This run uses the IHP SG13G2 PDK with a modified .lib file. The gates' delay, capacitance and power values were changed, so the results differ from those of the original IHP SG13G2. The other PDK files (.lef, .gds, wire RC) are unchanged.

### src/rtl/uart_rx.sv
// uart_rx: 8N1 UART receiver with LSB first and an idle-high line.
// RX passes through a two-flop synchronizer. A falling edge starts a frame.
// The start bit is qualified at its centre, and every data and stop bit is
// sampled at its centre. The received byte is handed to the consumer with a
// rdy/clr_rdy handshake, together with sticky framing and overrun flags.
//
// Optional build macro: UART_RX_MAJORITY_EN
//   When defined, each sample is a 2-of-3 vote over centre-1, centre and
//   centre+1. The frame as a whole slips by one clock.
//
// Ports:
//   clk      system clock
//   rst_n    asynchronous active-low reset
//   RX       serial line (asynchronous, idle high)
//   clr_rdy  one-cycle pulse from the consumer: clears rdy, frm_err, ovr_err
//   rx_data  last received byte
//   rdy      byte valid; held until clr_rdy
//   frm_err  sticky: stop bit sampled low
//   ovr_err  sticky: a byte completed while rdy was still set
module uart_rx #(
  parameter int unsigned BAUD_CNT = 5208,
  parameter int unsigned HALF_CNT = BAUD_CNT / 2
) (
  input  logic       clk,
  input  logic       rst_n,
  input  logic       RX,
  input  logic       clr_rdy,
  output logic [7:0] rx_data,
  output logic       rdy,
  output logic       frm_err,
  output logic       ovr_err
);

`ifdef UART_RX_MAJORITY_EN
  localparam int unsigned OFS = 1;
`else
  localparam int unsigned OFS = 0;
`endif

  // The start-bit decision moves one clock later in majority mode. Because the
  // counter is cleared at that later point, the data and stop decisions stay at
  // BAUD_CNT-1, and the total slip is a single clock.
  localparam logic [12:0] START_DEC = 13'(HALF_CNT - 1 + OFS);
  localparam logic [12:0] BIT_DEC   = 13'(BAUD_CNT - 1);

  typedef enum logic [2:0] {IDLE, START, DATA, STOP, WAIT_HI} state_t;

  state_t      state, state_nxt;
  logic        rx_meta, rx_s, rx_prev;
  logic [1:0]  fill;
  logic        armed;
  logic        fall;
  logic [12:0] cnt;
  logic [12:0] dec_cnt;
  logic        at_dec;
  logic        bit_val;
  logic [3:0]  bit_cnt;
  logic [7:0]  shift_reg;
  logic        done;
  logic        cnt_clr, shift_en, bit_clr, done_set, frm_set;

  // The synchronizer flops preset to 1. The fill/armed pair ignores start
  // edges until a genuinely synchronized high has been seen after reset. This
  // means a frame already in flight at release is not decoded.
  always_ff @(posedge clk or negedge rst_n) begin
    if (!rst_n) begin
      rx_meta <= 1'b1;
      rx_s    <= 1'b1;
      rx_prev <= 1'b1;
      fill    <= '0;
      armed   <= 1'b0;
    end else begin
      rx_meta <= RX;
      rx_s    <= rx_meta;
      rx_prev <= rx_s;
      fill    <= {fill[0], 1'b1};
      if (fill[1] && rx_s) armed <= 1'b1;
    end
  end

  assign fall    = armed & rx_prev & ~rx_s;
  assign dec_cnt = (state == START) ? START_DEC : BIT_DEC;
  assign at_dec  = (cnt == dec_cnt);

`ifdef UART_RX_MAJORITY_EN
  logic s_early, s_mid;

  always_ff @(posedge clk or negedge rst_n) begin
    if (!rst_n) begin
      s_early <= 1'b0;
      s_mid   <= 1'b0;
    end else begin
      if (cnt == dec_cnt - 13'd2) s_early <= rx_s;
      if (cnt == dec_cnt - 13'd1) s_mid   <= rx_s;
    end
  end

  assign bit_val = (s_early & s_mid) | (s_early & rx_s) | (s_mid & rx_s);
`else
  assign bit_val = rx_s;
`endif

  always_ff @(posedge clk or negedge rst_n) begin
    if (!rst_n) state <= IDLE;
    else        state <= state_nxt;
  end

  always_comb begin
    state_nxt = state;
    cnt_clr   = 1'b0;
    shift_en  = 1'b0;
    bit_clr   = 1'b0;
    done_set  = 1'b0;
    frm_set   = 1'b0;
    case (state)
      IDLE: begin
        cnt_clr = 1'b1;
        if (fall) begin
          state_nxt = START;
          bit_clr   = 1'b1;
        end
      end
      START: begin
        if (at_dec) begin
          cnt_clr   = 1'b1;
          state_nxt = bit_val ? IDLE : DATA;
        end
      end
      DATA: begin
        if (at_dec) begin
          cnt_clr  = 1'b1;
          shift_en = 1'b1;
          if (bit_cnt == 4'd7) state_nxt = STOP;
        end
      end
      STOP: begin
        if (at_dec) begin
          cnt_clr = 1'b1;
          if (bit_val) begin
            done_set  = 1'b1;
            state_nxt = IDLE;
          end else begin
            frm_set   = 1'b1;
            state_nxt = WAIT_HI;
          end
        end
      end
      WAIT_HI: begin
        cnt_clr = 1'b1;
        if (rx_s) state_nxt = IDLE;
      end
      default: state_nxt = IDLE;
    endcase
  end

  always_ff @(posedge clk or negedge rst_n) begin
    if (!rst_n)       cnt <= '0;
    else if (cnt_clr) cnt <= '0;
    else              cnt <= cnt + 13'd1;
  end

  always_ff @(posedge clk or negedge rst_n) begin
    if (!rst_n) begin
      shift_reg <= '0;
      bit_cnt   <= '0;
      done      <= 1'b0;
    end else begin
      done <= done_set;
      if (bit_clr) begin
        bit_cnt <= '0;
      end else if (shift_en) begin
        shift_reg <= {bit_val, shift_reg[7:1]};
        bit_cnt   <= bit_cnt + 4'd1;
      end
    end
  end

  // A completion in the same cycle as clr_rdy wins. rdy stays set and no
  // overrun is flagged, because the consumer has just taken the old byte.
  always_ff @(posedge clk or negedge rst_n) begin
    if (!rst_n) begin
      rx_data <= '0;
      rdy     <= 1'b0;
      frm_err <= 1'b0;
      ovr_err <= 1'b0;
    end else begin
      if (done) rx_data <= shift_reg;

      if (done)         rdy <= 1'b1;
      else if (clr_rdy) rdy <= 1'b0;

      if (done && rdy && !clr_rdy) ovr_err <= 1'b1;
      else if (clr_rdy)            ovr_err <= 1'b0;

      if (frm_set)      frm_err <= 1'b1;
      else if (clr_rdy) frm_err <= 1'b0;
    end
  end

endmodule

### config.mk
export PLATFORM = ihp-sg13g2
export DESIGN_NAME = uart_rx
export DESIGN_NICKNAME = d
export VERILOG_FILES = /design/src/rtl/uart_rx.sv
export SDC_FILE = /design/constraint.sdc
export NUM_CORES = 1
export LEC_CHECK = 0
export ABC_AREA = 1
export BUFFER_PORTS_ARGS = -buffer_cell sg13g2_buf_2
export CAP_MARGIN = 10
export CORE_ASPECT_RATIO = 0.6
export CORE_UTILIZATION = 35
export DETAILED_ROUTE_END_ITERATION = 16
export LIB_FILES = /design/modified/sg13g2_stdcell_typ_1p20V_25C.lib
export PLACE_DENSITY = 0.62
export REMOVE_ABC_BUFFERS = 1
export SYNTH_ARGS = -nofsm -noshare
export SYNTH_HDL_FRONTEND = slang
export SYNTH_SLANG_ARGS = --single-unit
### constraint.sdc
create_clock -name clk -period 1.65 [get_ports clk]
set_clock_uncertainty 0.15 [all_clocks]
set_input_delay 0.33 -clock clk [delete_from_list [all_inputs] [get_ports clk]]
set_output_delay 0.33 -clock clk [all_outputs]
set_load 0.01 [all_outputs]
### ihp-sg13g2_excerpts/config.mk
# From ihp-sg13g2/config.mk (excerpt)
# The design's config.mk overrides what is set with ?=.
export DONT_USE_CELLS += \
sg13g2_lgcp_1 \
sg13g2_sighold \
sg13g2_slgcp_1 \
sg13g2_dfrbp_2
export IO_PLACER_V ?= Metal2
export IO_PLACER_H ?= Metal3
export CORE_MARGIN ?= 17.5
export PLACE_DENSITY ?= 0.65
export MIN_ROUTING_LAYER    ?= Metal2
export MAX_ROUTING_LAYER    ?= Metal5
### ihp-sg13g2_excerpts/tech.lef
# From ihp-sg13g2/lef/sg13g2_tech.lef (excerpt)
LAYER Metal1
  TYPE ROUTING ;
  DIRECTION HORIZONTAL ;
  PITCH 0.42 ;
  WIDTH 0.16 ;
END Metal1
LAYER Metal2
  TYPE ROUTING ;
  DIRECTION VERTICAL ;
  PITCH 0.48 ;
  WIDTH 0.20 ;
END Metal2
LAYER Metal3
  TYPE ROUTING ;
  DIRECTION HORIZONTAL ;
  PITCH 0.42 ;
  WIDTH 0.20 ;
END Metal3
LAYER Metal4
  TYPE ROUTING ;
  DIRECTION VERTICAL ;
  PITCH 0.48 ;
  WIDTH 0.20 ;
END Metal4
LAYER Metal5
  TYPE ROUTING ;
  DIRECTION HORIZONTAL ;
  PITCH 0.42 ;
  WIDTH 0.20 ;
END Metal5
# From ihp-sg13g2/lef/sg13g2_stdcell.lef (excerpt)
SITE CoreSite
  CLASS CORE ;
  SIZE 0.48 BY 3.78 ;
END CoreSite
### ihp-sg13g2_excerpts/setRC.tcl
# From ihp-sg13g2/setRC.tcl (excerpt)
# Resistance in kohm and capacitance in pF, per um of wire. Final timing uses extracted values instead.
set_layer_rc -layer Metal2 -resistance 2.53519E-03 -capacitance 1.69121E-04
set_layer_rc -layer Metal3 -resistance 1.54329E-03 -capacitance 1.82832E-04
set_layer_rc -layer Metal4 -resistance 6.31424E-04 -capacitance 1.66454E-04
set_layer_rc -layer Metal5 -resistance 6.84051E-04 -capacitance 8.57431E-05
set_wire_rc -signal -resistance 2.07259E-03 -capacitance 1.73072E-04
set_wire_rc -clock -resistance 2.48603E-03 -capacitance 1.44812E-04
### ihp-sg13g2_excerpts/modified/cells.lib
/* modified .lib: these are not the original PDK's values */
/* An excerpt, not the whole library; the values are the modified ones that the flow read. Cells:
   for some kinds of gate, the type with the most total area after synthesis of the first run. Some
   cells of the worst setup path after synthesis of the first run are included. Some of that path's
   arcs have their delay table, with only the index points near the path's slews and loads. The
   other tables are samples, cut to their first index points. Everything else is left out. */
/* /design/modified/sg13g2_stdcell_typ_1p20V_25C.lib (modified) */
library (sg13g2_stdcell_typ_1p20V_25C) {
  delay_model : table_lookup;
  capacitive_load_unit (1,pf);
  leakage_power_unit : "1pW";
  time_unit : "1ns";
  voltage_unit : "1V";
  nom_voltage : 1.2;
  power_lut_template (POWER_7x7ds1) {
    variable_1 : input_transition_time;
    variable_2 : total_output_net_capacitance;
  }
  lu_table_template (TIMING_DELAY_7x7ds1) {
    variable_1 : input_net_transition;
    variable_2 : total_output_net_capacitance;
  }
  power_lut_template (passive_POWER_7x1ds1) {
    variable_1 : input_transition_time;
  }
  cell (sg13g2_a21oi_1) {
    area : 9.072;
    cell_leakage_power : 60.6728;
    pin (Y) {
      direction : "output";
      function : "!((A1*A2)+B1)";
      timing () {
        related_pin : "A1";
        timing_sense : negative_unate;
        timing_type : combinational;
        cell_rise (TIMING_DELAY_7x7ds1) {
          index_1 ("0.0186, 0.0966, 0.174");
          index_2 ("0.001, 0.0234, 0.039");
          values ( \
            "0.0670816, 0.255545, 0.384292", \
            "0.103886, 0.301962, 0.431315", \
            "0.124033, 0.340986, 0.471986" \
          );
        }
      }
    }
    pin (A1) {
      direction : "input";
      capacitance : 0.0029235;
      rise_capacitance : 0.00289634;
      fall_capacitance : 0.00295066;
    }
    pin (A2) {
      direction : "input";
      capacitance : 0.00295801;
      rise_capacitance : 0.00300295;
      fall_capacitance : 0.00291307;
    }
    pin (B1) {
      direction : "input";
      capacitance : 0.00279194;
      rise_capacitance : 0.00286034;
      fall_capacitance : 0.00272356;
    }
  }
  cell (sg13g2_and2_1) {
    area : 9.072;
    cell_leakage_power : 89.4465;
    pin (X) {
      direction : "output";
      function : "(A*B)";
      timing () {
        related_pin : "A";
        timing_sense : positive_unate;
        timing_type : combinational;
        cell_rise (TIMING_DELAY_7x7ds1) {
          index_1 ("0.0186, 0.0966, 0.174");
          index_2 ("0.001, 0.0234, 0.039");
          values ( \
            "0.0954684, 0.194518, 0.25745", \
            "0.141822, 0.242273, 0.305096", \
            "0.17224, 0.273881, 0.337029" \
          );
        }
      }
    }
    pin (A) {
      direction : "input";
      capacitance : 0.00177979;
      rise_capacitance : 0.00178106;
      fall_capacitance : 0.00177852;
    }
    pin (B) {
      direction : "input";
      capacitance : 0.00177528;
      rise_capacitance : 0.00181265;
      fall_capacitance : 0.00173792;
    }
  }
  cell (sg13g2_buf_2) {
    area : 9.072;
    cell_leakage_power : 119.82;
    pin (X) {
      direction : "output";
      function : "A";
      timing () {
        related_pin : "A";
        timing_sense : positive_unate;
        timing_type : combinational;
        cell_rise (TIMING_DELAY_7x7ds1) {
          index_1 ("0.0186, 0.0966");
          index_2 ("0.001, 0.0468");
          values ( \
            "0.067282, 0.151442", \
            "0.11221, 0.197668" \
          );
        }
      }
    }
    pin (A) {
      direction : "input";
      capacitance : 0.00261926;
      rise_capacitance : 0.002663;
      fall_capacitance : 0.00257552;
    }
  }
  cell (sg13g2_dfrbpq_1) {
    area : 48.9888;
    cell_leakage_power : 362.466;
    pin (Q) {
      direction : "output";
      function : "IQ";
      timing () {
        related_pin : "CLK";
        timing_sense : non_unate;
        timing_type : rising_edge;
        cell_rise (TIMING_DELAY_7x7ds1) {
          index_1 ("0.0186, 0.0966");
          index_2 ("0.001, 0.0234, 0.039");
          values ( \
            "0.206332, 0.292454, 0.349631", \
            "0.255926, 0.342807, 0.400137" \
          );
        }
      }
    }
    pin (CLK) {
      direction : "input";
      capacitance : 0.00235423;
      rise_capacitance : 0.00252395;
      fall_capacitance : 0.00215622;
      internal_power () {
        rise_power (passive_POWER_7x1ds1) {
          index_1 ("0.0186, 0.0966, 0.174");
          values ( \
            "0.0127038, 0.0122596, 0.0122899" \
          );
        }
      }
    }
    pin (D) {
      direction : "input";
      capacitance : 0.00120668;
      rise_capacitance : 0.0011981;
      fall_capacitance : 0.00121526;
    }
    pin (RESET_B) {
      direction : "input";
      capacitance : 0.00432366;
      rise_capacitance : 0.0043321;
      fall_capacitance : 0.00431662;
    }
    ff (IQ,IQN) {
      clear : "RESET_B'";
      clocked_on : "CLK";
      next_state : "D";
    }
  }
  cell (sg13g2_inv_1) {
    area : 5.4432;
    cell_leakage_power : 50.4026;
    pin (Y) {
      direction : "output";
      function : "!(A)";
      timing () {
        related_pin : "A";
        timing_sense : negative_unate;
        timing_type : combinational;
        cell_rise (TIMING_DELAY_7x7ds1) {
          index_1 ("0.0186, 0.0966, 0.174");
          index_2 ("0.001, 0.0234, 0.039");
          values ( \
            "0.0271454, 0.112064, 0.169141", \
            "0.0525801, 0.16814, 0.227491", \
            "0.0652863, 0.21256, 0.278833" \
          );
        }
      }
      internal_power () {
        related_pin : "A";
        rise_power (POWER_7x7ds1) {
          index_1 ("0.0186, 0.0966");
          index_2 ("0.001, 0.0234");
          values ( \
            "0.0021409, 0.00275307", \
            "0.00214027, 0.0024123" \
          );
        }
      }
    }
    pin (A) {
      direction : "input";
      capacitance : 0.00235131;
      rise_capacitance : 0.00239374;
      fall_capacitance : 0.00230888;
    }
  }
  cell (sg13g2_mux2_1) {
    area : 18.144;
    cell_leakage_power : 135.486;
    pin (X) {
      direction : "output";
      function : "(!S*A0)+(S*A1)";
      timing () {
        related_pin : "A0";
        timing_sense : positive_unate;
        timing_type : combinational;
        cell_rise (TIMING_DELAY_7x7ds1) {
          index_1 ("0.0186, 0.0966, 0.174");
          index_2 ("0.001, 0.0234, 0.039");
          values ( \
            "0.139195, 0.263619, 0.341827", \
            "0.201765, 0.326775, 0.405154", \
            "0.244344, 0.370927, 0.449558" \
          );
        }
      }
    }
    pin (A0) {
      direction : "input";
      capacitance : 0.00255811;
      rise_capacitance : 0.00259717;
      fall_capacitance : 0.00251903;
    }
    pin (A1) {
      direction : "input";
      capacitance : 0.00265384;
      rise_capacitance : 0.00269275;
      fall_capacitance : 0.00261493;
    }
    pin (S) {
      direction : "input";
      capacitance : 0.00464629;
      rise_capacitance : 0.00468886;
      fall_capacitance : 0.00460371;
    }
  }
  cell (sg13g2_nand2_1) {
    area : 7.2576;
    cell_leakage_power : 79.6207;
    pin (Y) {
      direction : "output";
      function : "!(A*B)";
    }
    pin (A) {
      direction : "input";
      capacitance : 0.00265506;
      rise_capacitance : 0.00269343;
      fall_capacitance : 0.00261668;
    }
    pin (B) {
      direction : "input";
      capacitance : 0.00273987;
      rise_capacitance : 0.00284835;
      fall_capacitance : 0.00263138;
    }
  }
  cell (sg13g2_nand2_2) {
    area : 10.8864;
    pin (Y) {
      direction : "output";
      function : "!(A*B)";
      timing () {
        related_pin : "B";
        timing_sense : negative_unate;
        timing_type : combinational;
        cell_fall (TIMING_DELAY_7x7ds1) {
          index_1 ("0.0186, 0.0966");
          index_2 ("0.001, 0.0468");
          values ( \
            "0.041254, 0.163818", \
            "0.0705473, 0.209288" \
          );
        }
      }
    }
    pin (A) {
      direction : "input";
      capacitance : 0.00514429;
      rise_capacitance : 0.00522948;
      fall_capacitance : 0.00505911;
    }
    pin (B) {
      direction : "input";
      capacitance : 0.00525608;
      rise_capacitance : 0.00547613;
      fall_capacitance : 0.00503603;
    }
  }
  cell (sg13g2_nand2b_2) {
    area : 14.5152;
    pin (Y) {
      direction : "output";
      function : "!(!A_N*B)";
      timing () {
        related_pin : "B";
        timing_sense : negative_unate;
        timing_type : combinational;
        cell_rise (TIMING_DELAY_7x7ds1) {
          index_1 ("0.0186, 0.0966, 0.174");
          index_2 ("0.001, 0.0468");
          values ( \
            "0.0248995, 0.106407", \
            "0.0475595, 0.158955", \
            "0.0585817, 0.200248" \
          );
        }
      }
    }
    pin (A_N) {
      direction : "input";
      capacitance : 0.00202371;
      rise_capacitance : 0.00205352;
      fall_capacitance : 0.0019939;
    }
    pin (B) {
      direction : "input";
      capacitance : 0.00516641;
      rise_capacitance : 0.00525171;
      fall_capacitance : 0.0050811;
    }
  }
  cell (sg13g2_nand4_1) {
    area : 10.8864;
    pin (Y) {
      direction : "output";
      function : "!(A*B*C*D)";
      timing () {
        related_pin : "A";
        timing_sense : negative_unate;
        timing_type : combinational;
        cell_fall (TIMING_DELAY_7x7ds1) {
          index_1 ("0.0186, 0.0966, 0.174");
          index_2 ("0.001, 0.0234, 0.039");
          values ( \
            "0.0702849, 0.290538, 0.441219", \
            "0.102439, 0.331486, 0.482732", \
            "0.125095, 0.372376, 0.524574" \
          );
        }
      }
    }
    pin (A) {
      direction : "input";
      capacitance : 0.00264135;
      rise_capacitance : 0.00267027;
      fall_capacitance : 0.00261241;
    }
    pin (B) {
      direction : "input";
      capacitance : 0.00276951;
      rise_capacitance : 0.00285842;
      fall_capacitance : 0.00268059;
    }
    pin (C) {
      direction : "input";
      capacitance : 0.00278674;
      rise_capacitance : 0.00288735;
      fall_capacitance : 0.00268614;
    }
    pin (D) {
      direction : "input";
      capacitance : 0.00275939;
      rise_capacitance : 0.00287157;
      fall_capacitance : 0.00264723;
    }
  }
  cell (sg13g2_nor2_1) {
    area : 7.2576;
    cell_leakage_power : 92.0451;
    pin (Y) {
      direction : "output";
      function : "!(A+B)";
      internal_power () {
        related_pin : "B";
        rise_power (POWER_7x7ds1) {
          index_1 ("0.0186, 0.0966, 0.174");
          index_2 ("0.001, 0.0234, 0.039");
          values ( \
            "0.00298437, 0.00354257, 0.00354592", \
            "0.00287292, 0.00320416, 0.00325161", \
            "0.00307879, 0.00317461, 0.00320004" \
          );
        }
      }
    }
    pin (A) {
      direction : "input";
      capacitance : 0.00288865;
      rise_capacitance : 0.00286157;
      fall_capacitance : 0.00291572;
    }
    pin (B) {
      direction : "input";
      capacitance : 0.00277311;
      rise_capacitance : 0.00284313;
      fall_capacitance : 0.00270307;
    }
  }
  cell (sg13g2_nor2b_2) {
    area : 12.7008;
    pin (Y) {
      direction : "output";
      function : "!(A+!B_N)";
      timing () {
        related_pin : "B_N";
        timing_sense : positive_unate;
        timing_type : combinational;
        cell_rise (TIMING_DELAY_7x7ds1) {
          index_1 ("0.0186, 0.0966, 0.174");
          index_2 ("0.001, 0.0468, 0.078");
          values ( \
            "0.0879842, 0.23966, 0.340234", \
            "0.130574, 0.282382, 0.383275", \
            "0.15885, 0.311546, 0.4124" \
          );
        }
      }
    }
    pin (A) {
      direction : "input";
      capacitance : 0.00538807;
      rise_capacitance : 0.00553658;
      fall_capacitance : 0.00523956;
    }
    pin (B_N) {
      direction : "input";
      capacitance : 0.00254645;
      rise_capacitance : 0.00258877;
      fall_capacitance : 0.00250412;
    }
  }
  cell (sg13g2_nor3_2) {
    area : 16.3296;
    pin (Y) {
      direction : "output";
      function : "!(A+B+C)";
      timing () {
        related_pin : "B";
        timing_sense : negative_unate;
        timing_type : combinational;
        cell_rise (TIMING_DELAY_7x7ds1) {
          index_1 ("0.0186, 0.0966");
          index_2 ("0.001, 0.0468");
          values ( \
            "0.0724612, 0.301722", \
            "0.0999528, 0.334307" \
          );
        }
      }
      timing () {
        related_pin : "C";
        timing_sense : negative_unate;
        timing_type : combinational;
        cell_rise (TIMING_DELAY_7x7ds1) {
          index_1 ("0.0966, 0.174, 0.3294");
          index_2 ("0.001, 0.0468, 0.078");
          values ( \
            "0.0778707, 0.31678, 0.471284", \
            "0.093846, 0.351062, 0.505502", \
            "0.115795, 0.417545, 0.576671" \
          );
        }
      }
    }
    pin (A) {
      direction : "input";
      capacitance : 0.00547171;
      rise_capacitance : 0.00540921;
      fall_capacitance : 0.0055342;
    }
    pin (B) {
      direction : "input";
      capacitance : 0.00546421;
      rise_capacitance : 0.00546264;
      fall_capacitance : 0.00546577;
    }
    pin (C) {
      direction : "input";
      capacitance : 0.00529326;
      rise_capacitance : 0.00545599;
      fall_capacitance : 0.00513051;
    }
  }
  cell (sg13g2_o21ai_1) {
    area : 9.072;
    cell_leakage_power : 91.1808;
    pin (Y) {
      direction : "output";
      function : "!((A1+A2)*B1)";
      timing () {
        related_pin : "A1";
        timing_sense : negative_unate;
        timing_type : combinational;
        cell_rise (TIMING_DELAY_7x7ds1) {
          index_1 ("0.0186, 0.0966, 0.174");
          index_2 ("0.001, 0.0234, 0.039");
          values ( \
            "0.100931, 0.337677, 0.499786", \
            "0.143976, 0.386608, 0.549145", \
            "0.171965, 0.428485, 0.591616" \
          );
        }
      }
    }
    pin (A1) {
      direction : "input";
      capacitance : 0.00242752;
      rise_capacitance : 0.00249421;
      fall_capacitance : 0.00236082;
    }
    pin (A2) {
      direction : "input";
      capacitance : 0.00240523;
      rise_capacitance : 0.00253983;
      fall_capacitance : 0.00227064;
    }
    pin (B1) {
      direction : "input";
      capacitance : 0.00231093;
      rise_capacitance : 0.00237573;
      fall_capacitance : 0.00224614;
    }
  }
  cell (sg13g2_tiehi) {
    area : 7.2576;
    cell_leakage_power : 47.0335;
    pin (L_HI) {
      direction : "output";
      function : "1";
    }
  }
  cell (sg13g2_xnor2_1) {
    area : 14.5152;
    cell_leakage_power : 175.29;
    pin (Y) {
      direction : "output";
      function : "!(A^B)";
      timing () {
        related_pin : "A";
        timing_sense : non_unate;
        timing_type : combinational;
        cell_rise (TIMING_DELAY_7x7ds1) {
          index_1 ("0.0186, 0.0966");
          index_2 ("0.001, 0.0234");
          values ( \
            "0.069627, 0.238611", \
            "0.10488, 0.279786" \
          );
        }
      }
    }
    pin (A) {
      direction : "input";
      capacitance : 0.0037666;
      rise_capacitance : 0.00378884;
      fall_capacitance : 0.00374436;
    }
    pin (B) {
      direction : "input";
      capacitance : 0.00340917;
      rise_capacitance : 0.00342344;
      fall_capacitance : 0.0033949;
    }
  }
}
The following results are with the modified .lib, not the original.
# [Cells and area after synthesis of the first run, for the excerpt's cell types]
[synth_cells_by_type] cell="dfrbpq_1" n=46 area_um2=2253.5
[synth_cells_by_type] cell="nor2_1" n=34 area_um2=246.8
[synth_cells_by_type] cell="inv_1" n=30 area_um2=163.3
[synth_cells_by_type] cell="nand2_1" n=22 area_um2=159.7
[synth_cells_by_type] cell="o21ai_1" n=13 area_um2=117.9
[synth_cells_by_type] cell="a21oi_1" n=12 area_um2=108.9
[synth_cells_by_type] cell="xnor2_1" n=4 area_um2=58.1
[synth_cells_by_type] cell="nand4_1" n=4 area_um2=43.5
[synth_cells_by_type] cell="nor3_2" n=2 area_um2=32.7
[synth_cells_by_type] cell="buf_2" n=3 area_um2=27.2
[synth_cells_by_type] cell="nand2_2" n=2 area_um2=21.8
[synth_cells_by_type] cell="mux2_1" n=1 area_um2=18.1
[synth_cells_by_type] cell="nand2b_2" n=1 area_um2=14.5
[synth_cells_by_type] cell="nor2b_2" n=1 area_um2=12.7
[synth_cells_by_type] cell="and2_1" n=1 area_um2=9.1
[synth_cells_by_type] cell="tiehi" n=1 area_um2=7.3
[synth_cells_by_type] cell="types not in the excerpt (9)" n=39 area_um2=382.8
[synth_cells_by_type] cell="total" n=216 area_um2=3677.8

# [Slew, load and delay along the worst setup path after synthesis of the first run]
# Ideal clock, no wire load.
[synth_launch] path_type="flip-flop to flip-flop" launch_clock_arrival_ns=0.0000
[synth_arcs] cell="dfrbpq_1" pins="CLK->Q" edge_in_out="rise->rise" input_slew_ns=0.0000 fanout=4 load_cap_pF=0.0140 cell_delay_ns=0.2446 t_out_ns=0.2446
[synth_arcs] cell="nand2_2" pins="B->Y" edge_in_out="rise->fall" input_slew_ns=0.0887 fanout=5 load_cap_pF=0.0170 cell_delay_ns=0.1155 t_out_ns=0.3600
[synth_arcs] cell="nor3_2" pins="B->Y" edge_in_out="fall->rise" input_slew_ns=0.0857 fanout=4 load_cap_pF=0.0116 cell_delay_ns=0.1502 t_out_ns=0.5103
[synth_arcs] cell="nand4_1" pins="A->Y" edge_in_out="rise->fall" input_slew_ns=0.1270 fanout=4 load_cap_pF=0.0126 cell_delay_ns=0.2336 t_out_ns=0.7438
[synth_arcs] cell="nor3_2" pins="C->Y" edge_in_out="fall->rise" input_slew_ns=0.2235 fanout=6 load_cap_pF=0.0157 cell_delay_ns=0.1879 t_out_ns=0.9317
[synth_arcs] cell="nand3_1" pins="A->Y" edge_in_out="rise->fall" input_slew_ns=0.1778 fanout=2 load_cap_pF=0.0074 cell_delay_ns=0.1648 t_out_ns=1.0966
[synth_arcs] cell="nand2b_2" pins="B->Y" edge_in_out="fall->rise" input_slew_ns=0.1340 fanout=1 load_cap_pF=0.0026 cell_delay_ns=0.0573 t_out_ns=1.1538
[synth_arcs] cell="nor2b_2" pins="B_N->Y" edge_in_out="rise->rise" input_slew_ns=0.0456 fanout=1 load_cap_pF=0.0012 cell_delay_ns=0.1034 t_out_ns=1.2572
[synth_capture] arrival_ns=1.2572 t_required_ns=1.3408 path_slack_ns=0.0836

The following results are with the modified .lib, not the original.
==> metrics.txt, run 1 <==
Max Buffers Root-to-Sink 2; Fin. Hold Viols 0; HP Class input port to flop; DP Cell Count 261; via/cell ratio ~5.6; Largest register FFs 13; worst vdd ir 0.00485 V; Routed wire per std cell 21.9 um; Die ar. 0.0191 mm2; Least-Margin Pin Slew 0.223 ns; Post-Syn Area around 0.0037 mm2; WP data required 1.62 ns; crit start category flop; CP peak stage delay 0.26 ns; clk sinks 46; predominant post-synthesis flop cell dfrbpq_1; n_diodes 0; First-pass DRT Iterations 4; crit path DAT 1.67 ns; P per Cell Area ~700 mW/mm2; dpl cell area 0.00406 mm2; CP max stage cell dfrbpq_2; Num CTS Buffers 9; final worst slack -0.0503 ns; Rel. slew slack about nine tenths; residual DRC count 0; CTS tree done; hold path start RX; delay-heaviest family, CP buffers and inverters; Final Setup Violations 2; Leak 287 nW; initial antenna violation count 0; pins over their fanout limit 0; # nets final a little under 300; worst hold endpoint rx_meta$_DFF_PN1_; first-pass GRT wire length 10300 um; final slew viol count 0; final period utilization 103%; clock transition at the registers of the reported paths 0.05 ns; Metal3 GRT Util between 8 and 9%; clock latency on the worst-skew pair approximately 0.28 ns; most common cell after layout, fill and taps aside buf_1; RSZ-0062 raised after global routing yes; Worst Hold Depth 2; GRT Metal4 Usage 0%; grt ovf 0; Antenna Nets Post-Route 0; Total Wirelength 6430 um; Initial Util 36.9%; hold buffer count at CTS 0; busiest grt layer Metal2; Mapped Cells 216; crit path max fanout 3; core area 0.00998 mm2; GR Util Metal2 10.9%; average size of a mapped cell 17.0 um2; share of cells above drive strength 1 29.3%; DR vias 1657; Starting DRT DRC Count 87; die width 167 um; largest net degree at the start of global routing 9; WP buf/inv 8; die height 114 um; f_max 588 MHz; Setup TNS -0.0653 ns; worst r2r src state[2]$_DFFE_PN0P_; total power 3.26 mW; Finished Layout Cells about 290; Routability Congestion around 0.47; reg-to-reg critical path endpoint state[1]$_DFFE_PN0P_; Seq cells post-synth 46; Reg2Reg Depth 12; area delta synth->final 25.5%; status complete, but fails checks; Crit path top cell by count buf_1; Util after Layout between 40 and 50%; H-tree depth 3; Final min period approximately 1.7 ns; Port Buf Inserts 14; vias in the first global route 1714; R2R setup slack -0.05 ns; sequential area share after synthesis 61.3%; CTS Root Cell buf_4; placed wire-length estimate 4410 um; yosys warns 1; failing checks negative setup slack; WHS about 0.036 ns; Setup CP Type flop to flop; DP Worst Slack -0.0518 ns; most frequent cells in the layout buf_1 (42), dfrbpq_1 (36), inv_1 (27); Netlist cell types 25; IO Pins 15; GRT Overall Usage 4.88%; Core Rows 20; max cap viols 0; final instance area 0.00462 mm2; crit-path cells inv_1, nand3b_1, buf_4, buf_1, buf_1, buf_1, buf_1, buf_1, buf_1, o21ai_1, nor3_2, nor2_1; TAP cells 0; element type at the critical path end flop
area by class of cell:
type | count | area, um2
Fill cell | 596 | 5360
Sequential cell | 46 | 2270
Multi-Input combinational cell | 134 | 1360
Timing Repair Buffer | 72 | 653
Inverter | 30 | 187
Clock buffer | 9 | 131
Clock inverter | 2 | 10.9
Tie cell | 1 | 7.26
worst reg2reg max path, stage delays in order (launching register included):
cell	delay, ns
dfrbpq_2	0.26
inv_1	0.07
nand3b_1	0.11
buf_4	0.13
buf_1	0.09
buf_1	0.09
buf_1	0.09
buf_1	0.07
buf_1	0.08
buf_1	0.08
o21ai_1	0.19
nor3_2	0.07
nor2_1	0.06
synth_stat cells (2+ instances only):
master	instances	area [um2]
buf_2	3	27.2
nor2b_1	4	36.3
dfrbpq_1	46	2250
a21oi_1	12	109
o21ai_1	13	118
buf_1	2	14.5
inv_1	30	163
nor2_1	34	247
nand4_1	4	43.5
nor3_2	2	32.7
a21o_1	2	25.4
xnor2_1	4	58.1
nor4_1	3	32.7
xor2_1	3	43.5
nand2_1	22	160
nand3_1	12	109
nand2_2	2	21.8
nor3_1	11	99.8
metal layers:
layer / up-vias / wire length, um / share of wire [%]
Metal4: 0 / 81 / 1.3
Metal5: - / 0 / 0
Metal3: 18 / 3130 / 49
Metal1: 891 / - / -
Metal2: 748 / 3230 / 50
report_power, final:
group          switching (mW)  internal (mW)  total (mW)
sequential             0.0482           1.94        1.99
combinational           0.373          0.422       0.795
clock                   0.225          0.254       0.479
total                   0.646           2.62        3.26
kinds of logic after synthesis:
kind of cell | synth area share [%]
flip-flops | 61.3
AND/OR/NAND/NOR | 22.8
buffers and inverters | 5.57
XOR/XNOR | 2.76
other | 0.197
AO/OA/AOI/OAI | 6.86
multiplexers | 0.493
worst max-delay path by stage:
stage / to / cells after the start / from
floorplan: bit_cnt[1]$_DFFE_PN0P_ / 8 / cnt[9]$_DFF_PN0_
global placement: state[2]$_DFFE_PN0P_ / 8 / cnt[6]$_DFF_PN0_
detailed placement: cnt[10]$_DFF_PN0_ / 8 / cnt[3]$_DFF_PN0_
CTS: shift_reg[3]$_DFFE_PN0P_ / 8 / state[2]$_DFFE_PN0P_
global route: cnt[12]$_DFF_PN0_ / 9 / cnt[3]$_DFF_PN0_
finish: state[1]$_DFFE_PN0P_ / 12 / state[2]$_DFFE_PN0P_
what timing repair did:
item,in CTS,in global routing
gates cloned,0,0
setup buffers,11,12
pin swaps,6,14
endpoints found under the setup margin,13,30
resized for setup,12,42
Power figures use the tool's default switching activity.
==> run 2, diff against run 1 <==
CELL_PAD_IN_SITES_DETAIL_PLACEMENT = 1   (was default)
CELL_PAD_IN_SITES_GLOBAL_PLACEMENT = 1   (was default)
PLACE_DENSITY = 0.72   (was 0.62)
The following results are with the modified .lib, not the original.
==> run 2 against run 1 <==
Compared with the run above:
- the run still ends with negative setup slack unresolved
- register-to-register slack got worse by 0.07 ns
- sequential power barely moved
- non-clock buffer count fell by 3
- via count fell by 0.78%
- routed wire length rose by 0.62%
- final cell count fell by 1.0%
- critical path type unchanged
- critical endpoint is now shift_reg[3]$_DFFE_PN0P_
==> metrics.txt, run 2 (synthesized netlist as in run 1, its figures left out) <==
die height 114 um (unchanged); clk sinks 46 (unchanged); Final Setup Violations 27 (was 2); IO Pins 15 (unchanged); Worst Hold Depth 2 (unchanged); Antenna Nets Post-Route 0 (unchanged); P per Cell Area 707 mW/mm2 (about the same); max cap viols 0 (unchanged); HP Class input port to flop (unchanged); reg-to-reg critical path endpoint shift_reg[3]$_DFFE_PN0P_ (was state[1]$_DFFE_PN0P_); TAP cells 0 (unchanged); via/cell ratio 5.65 (was 5.64); vias in the first global route 1751 (was 1714); initial antenna violation count 0 (unchanged); worst vdd ir 0.00599 V (was 0.00485 V); die width 167 um (unchanged); final slew viol count 0 (unchanged); # nets final 295 (was 298); wl on Metal2 3240 um (was 3230 um); failing checks negative setup slack (unchanged); DR vias 1644 (was 1657); Largest register FFs 13 (unchanged); FILL cells 698 (was 596); GRT Overall Usage 4.93% (was 4.88%); routed wl Metal3 3190 um (was 3130 um); pins over their fanout limit 0 (unchanged); core area 0.00998 mm2 (unchanged); clock latency on the worst-skew pair 0.29 ns (was 0.28 ns); WP data required 1.59 ns (was 1.62 ns); crit start category flop (unchanged); RSZ-0062 raised after global routing yes (unchanged); clock transition at the registers of the reported paths 0.05 ns (about the same); First-pass DRT Iterations 4 (unchanged); Reg2Reg Depth 8 (was 12); Setup TNS -1.74 ns (was -0.0653 ns); Core Rows 20 (unchanged); hold buffer count at CTS 0 (unchanged); Initial Util 36.9% (unchanged); Leak 269 nW (was 287 nW); Least-Margin Pin Slew 0.231 ns (was 0.223 ns); worst r2r src cnt[5]$_DFF_PN0_ (was state[2]$_DFFE_PN0P_); DP Worst Slack -0.135 ns (was -0.0518 ns); CTS tree done (unchanged); first-pass GRT wire length 10400 um (was 10300 um); final instance area 0.00450 mm2 (was 0.00462 mm2); Util after Layout 45.1% (was 46.3%); largest net degree at the start of global routing 9 (unchanged); Total Wirelength 6470 um (was 6430 um); Port Buf Inserts 14 (unchanged); CTS Root Cell buf_4 (unchanged); Routability Congestion 0.447 (was 0.471); hold path start RX (unchanged); element type at the critical path end flop (unchanged); status complete, but fails checks (unchanged); placed wire-length estimate 4680 um (was 4410 um); Routed wire per std cell 22.2 um (was 21.9 um); grt ovf 0 (unchanged); Die ar. 0.0191 mm2 (unchanged); H-tree depth 3 (unchanged); final period utilization 107% (was 103%); Starting DRT DRC Count 58 (was 87); residual DRC count 0 (unchanged); worst hold endpoint rx_meta$_DFF_PN1_ (unchanged); area delta synth->final 22.2% (was 25.5%); register area 0.00226 mm2 (was 0.00227 mm2); Rel. slew slack 90.8% (was 91.1%); Num CTS Buffers 9 (unchanged); crit path max fanout 6 (was 3); Fin. Hold Viols 0 (unchanged); n_diodes 0 (unchanged); most frequent cells in the layout buf_1 (47), dfrbpq_1 (40), inv_1 (28) (was buf_1 (42), dfrbpq_1 (36), inv_1 (27)); most common cell after layout, fill and taps aside buf_1 (unchanged); share of cells above drive strength 1 23.4% (was 29.3%); f_max 565 MHz (was 588 MHz); Max Buffers Root-to-Sink 2 (unchanged); Metal4 wire len 40 um (was 81 um); multi-input combinational cell area 0.00132 mm2 (was 0.00136 mm2); R2R setup slack -0.12 ns (was -0.05 ns); dpl cell area 0.00409 mm2 (was 0.00406 mm2); Setup CP Type flop to flop (unchanged); final worst slack -0.120 ns (was -0.0503 ns); Final min period 1.77 ns (was 1.70 ns); crit path DAT 1.71 ns (was 1.67 ns)
run 2: cell count changes in the layout (fill, tap and decap cells not counted), sizes merged:
cell	before	now
buf	81	78
run 2: layout make-up:
cell class / instances / area share, %
Clock inverter: 2 / 0.242
Tie cell: 1 / 0.161
Sequential cell: 46 / 50.4
Multi-Input combinational cell: 134 / 29.4
Timing Repair Buffer: 69 / 13.0
Inverter: 30 / 3.87
Clock buffer: 9 / 2.91
run 2: routing by layer:
layer	track usage [%]	part of all wire [%]	vias to the layer above
Metal3	8.60	49	14
Metal4	0	0.62	2
Metal5	0	0	-
Metal1	-	-	880
Metal2	11.5	50	748
run 2: stage by stage:
stage	std cells	hold WS [ns]	power [mW]
after global routing	291	0.00434	3.32
after global placement	265	0.0944	2.53
final	291	0.0207	3.18
after floorplan	211	0.0934	2.31
after detailed placement	265	0.0961	2.54
after CTS	282	0.00787	3.06
run 2: report_power, final:
group	internal, mW	switching (mW)	total (mW)
clock network	0.254	0.221	0.476
logic	0.353	0.364	0.717
registers	1.94	0.0493	1.99
total	2.54	0.634	3.18
run 2: how the worst max path moves through the flow:
stage	start	end	slack, ns	depth (start not counted)
after floorplan	cnt[9]$_DFF_PN0_	bit_cnt[1]$_DFFE_PN0P_	-0.05	8
after global placement	cnt[2]$_DFF_PN0_	shift_reg[6]$_DFFE_PN0P_	-0.05	7
after detailed placement	cnt[2]$_DFF_PN0_	state[0]$_DFFE_PN0P_	-0.13	8
after CTS	cnt[5]$_DFF_PN0_	shift_reg[3]$_DFFE_PN0P_	-0.03	9
after global routing	cnt[5]$_DFF_PN0_	shift_reg[3]$_DFFE_PN0P_	-0.25	8
final	cnt[5]$_DFF_PN0_	shift_reg[3]$_DFFE_PN0P_	-0.12	8
run 2: critical path, stage by stage, from the launching register on:
cell	delay (ns)
dfrbpq_2	0.27
inv_4	0.04
nand4_1	0.19
o21ai_1	0.28
nand2_2	0.14
nor2_2	0.13
nand2_1	0.10
buf_4	0.12
o21ai_1	0.14
run 2: what timing repair did:
action	CTS	global route
gates resized for setup	16	19
pin swaps	3	8
setup buffers	7	9
setup endpoints to repair	26	29
==> run 3, diff against run 2 <==
CORE_UTILIZATION = 43   (was 35)
GPL_TIMING_DRIVEN = 0   (was default)
PLACE_DENSITY = 0.84   (was 0.72)
The following results are with the modified .lib, not the original.
==> run 3 against run 2 <==
Compared with the run above:
- the flow still finishes with violations (negative setup slack)
- power increased by 1.9%
- sequential power about the same
- final cell count increased by 0.34%
- via count increased by 3.3%
- register-to-register slack got worse by 0.13 ns
- critical path type unchanged
==> metrics.txt, run 3 (synthesized netlist as in run 1, its figures left out) <==
die width 154 um (was 167 um); WP data required 1.64 ns (was 1.59 ns); H-tree depth 3 (unchanged); most frequent cells in the layout buf_1 (50), dfrbpq_1 (33), inv_1 (26) (was buf_1 (47), dfrbpq_1 (40), inv_1 (28)); Least-Margin Pin Slew 0.307 ns (was 0.231 ns); WHS 0.0731 ns (was 0.0207 ns); area delta synth->final 25.1% (was 22.2%); reg-to-reg critical path endpoint cnt[1]$_DFF_PN0_ (was shift_reg[3]$_DFFE_PN0P_); element type at the critical path end flop (unchanged); Largest register FFs 13 (unchanged); Leak 168 nW (was 269 nW); clock transition at the registers of the reported paths 0.05 ns (about the same); crit start category flop (unchanged); Die ar. 0.0165 mm2 (was 0.0191 mm2); R2R setup slack -0.25 ns (was -0.12 ns); Port Buf Inserts 14 (unchanged); n_diodes 0 (unchanged); clk sinks 46 (unchanged); f_max 525 MHz (was 565 MHz); CTS Root Cell buf_4 (unchanged); crit path DAT 1.89 ns (was 1.71 ns); Core Rows 18 (was 20); # nets final 296 (was 295); worst r2r src cnt[11]$_DFF_PN0_ (was cnt[5]$_DFF_PN0_); crit-path cells inv_4, nand4_1, o21ai_1, nand2_2, buf_1, nor3_2, nor2_2, inv_4, buf_8, nor3_2 (was inv_4, nand4_1, o21ai_1, nand2_2, nor2_2, nand2_1, buf_4, o21ai_1); grt ovf 0 (unchanged); total power 3.24 mW (was 3.18 mW); GRT Overall Usage 5.83% (was 4.93%); Antenna Nets Post-Route 0 (unchanged); hold path start clr_rdy (was RX); pins over their fanout limit 0 (unchanged); Num CTS Buffers 9 (unchanged); Routed wire per std cell 25.3 um (was 22.2 um); share of cells above drive strength 1 28.8% (was 23.4%); FILL cells 549 (was 698); CTS tree done (unchanged); clock latency on the worst-skew pair 0.29 ns (about the same); worst vdd ir 0.00625 V (was 0.00599 V); final worst slack -0.255 ns (was -0.120 ns); Fin. Hold Viols 0 (unchanged); delay-heaviest family, CP simple AND/OR/NAND/NOR gates (unchanged); via/cell ratio 5.82 (was 5.65); most common cell after layout, fill and taps aside buf_1 (unchanged); largest net degree at the start of global routing 9 (unchanged); First-pass DRT Iterations 4 (unchanged); die height 107 um (was 114 um); max cap viols 0 (unchanged); worst hold endpoint ovr_err$_DFFE_PN0P_ (was rx_meta$_DFF_PN1_); Final Setup Violations 30 (was 27); Initial Util 45.4% (was 36.9%); HP Class input port to flop (unchanged); TAP cells 0 (unchanged); DR vias 1698 (was 1644); final slew viol count 0 (unchanged); Total Wirelength 7390 um (was 6470 um); P per Cell Area 704 mW/mm2 (was 707 mW/mm2); Reg2Reg Depth 10 (was 8); CP max stage cell o21ai_1 (unchanged); residual DRC count 0 (unchanged); IO Pins 15 (unchanged); crit path max fanout 8 (was 6); initial antenna violation count 0 (unchanged); Setup CP Type flop to flop (unchanged); Starting DRT DRC Count 72 (was 58); placed wire-length estimate 4440 um (was 4680 um); Rel. slew slack 87.8% (was 90.8%); CP startpoint cnt[11]$_DFF_PN0_ (was cnt[5]$_DFF_PN0_); RSZ-0062 raised after global routing yes (unchanged); vias in the first global route 1734 (was 1751); core area 0.00810 mm2 (was 0.00998 mm2); failing checks negative setup slack (unchanged); CP peak stage delay 0.36 ns (was 0.28 ns); WP buf/inv 4 (was 2); Final min period 1.90 ns (was 1.77 ns); final period utilization 115% (was 107%); status complete, but fails checks (unchanged); Max Buffers Root-to-Sink 2 (unchanged); Worst Hold Depth 2 (unchanged); first-pass GRT wire length 10600 um (was 10400 um); Routability Congestion 0.452 (was 0.447)
-- run 3: cell types whose count changed in the layout (fill, tap and decap cells not counted), sizes merged --
cell         before  now
dlygate4sd3       0    1
-- run 3: metal layers --
layer	vias to the layer above	track usage, %	wire, um
Metal1	889	-	-
Metal4	0	0	107
Metal5	-	0	0
Metal2	787	14.3	4100
Metal3	22	9.63	3180
-- run 3: metrics by stage --
stage,setup TNS (ns),area (um2),worst slack [ns],utilization (%),cells
after detailed placement,-6.05,3860,-0.367,47.6,238
after CTS,-0.0177,4230,-0.0169,52.3,270
after floorplan,-0.210,3640,-0.0478,-,211
final,-6.40,4600,-0.255,56.8,292
after global routing,-10.31,4600,-0.386,56.8,292
after global placement,-7.23,3760,-0.555,46.5,225
-- run 3: what timing repair did --
item / 4_1_cts / 5_1_grt
setup endpoints to repair: 29 / 29
endpoints found under the hold margin: 0 / 1
gates cloned: 0 / 0
gates resized for setup: 20 / 44
hold buffers: 0 / 1
setup buffers: 22 / 21
pin swaps: 10 / 18
-- run 3: final cells by class --
cell class,instances,area [um2],share of cell area (%)
Sequential cell,46,2280,49.5
Inverter,30,189,4.10
Clock inverter,2,10.9,0.237
Timing Repair Buffer,70,615,13.4
Clock buffer,9,131,2.84
Multi-Input combinational cell,134,1370,29.8
Tie cell,1,7.26,0.158
-- run 3: worst reg2reg max path, stage by stage (launching register included) --
cell and delay (ns):
dfrbpq_2 0.27, inv_4 0.04, nand4_1 0.20, o21ai_1 0.36, nand2_2 0.17, buf_1 0.14
nor3_2 0.14, nor2_2 0.08, inv_4 0.06, buf_8 0.11, nor3_2 0.04
-- run 3: power by group --
group          switching, mW  internal [mW]  total [mW]
registers             0.0758           1.95        2.02
clock network          0.228          0.254       0.482
logic                  0.362          0.371       0.733
-- run 3: worst max-delay path by stage --
stage,to,cells after the start
2_1_floorplan,bit_cnt[1]$_DFFE_PN0P_,8
5_1_grt,shift_reg[0]$_DFFE_PN0P_,6
3_5_place_dp,shift_reg[0]$_DFFE_PN0P_,9
6_report,cnt[1]$_DFF_PN0_,10
4_1_cts,shift_reg[0]$_DFFE_PN0P_,7
3_3_place_gp,bit_cnt[1]$_DFFE_PN0P_,7
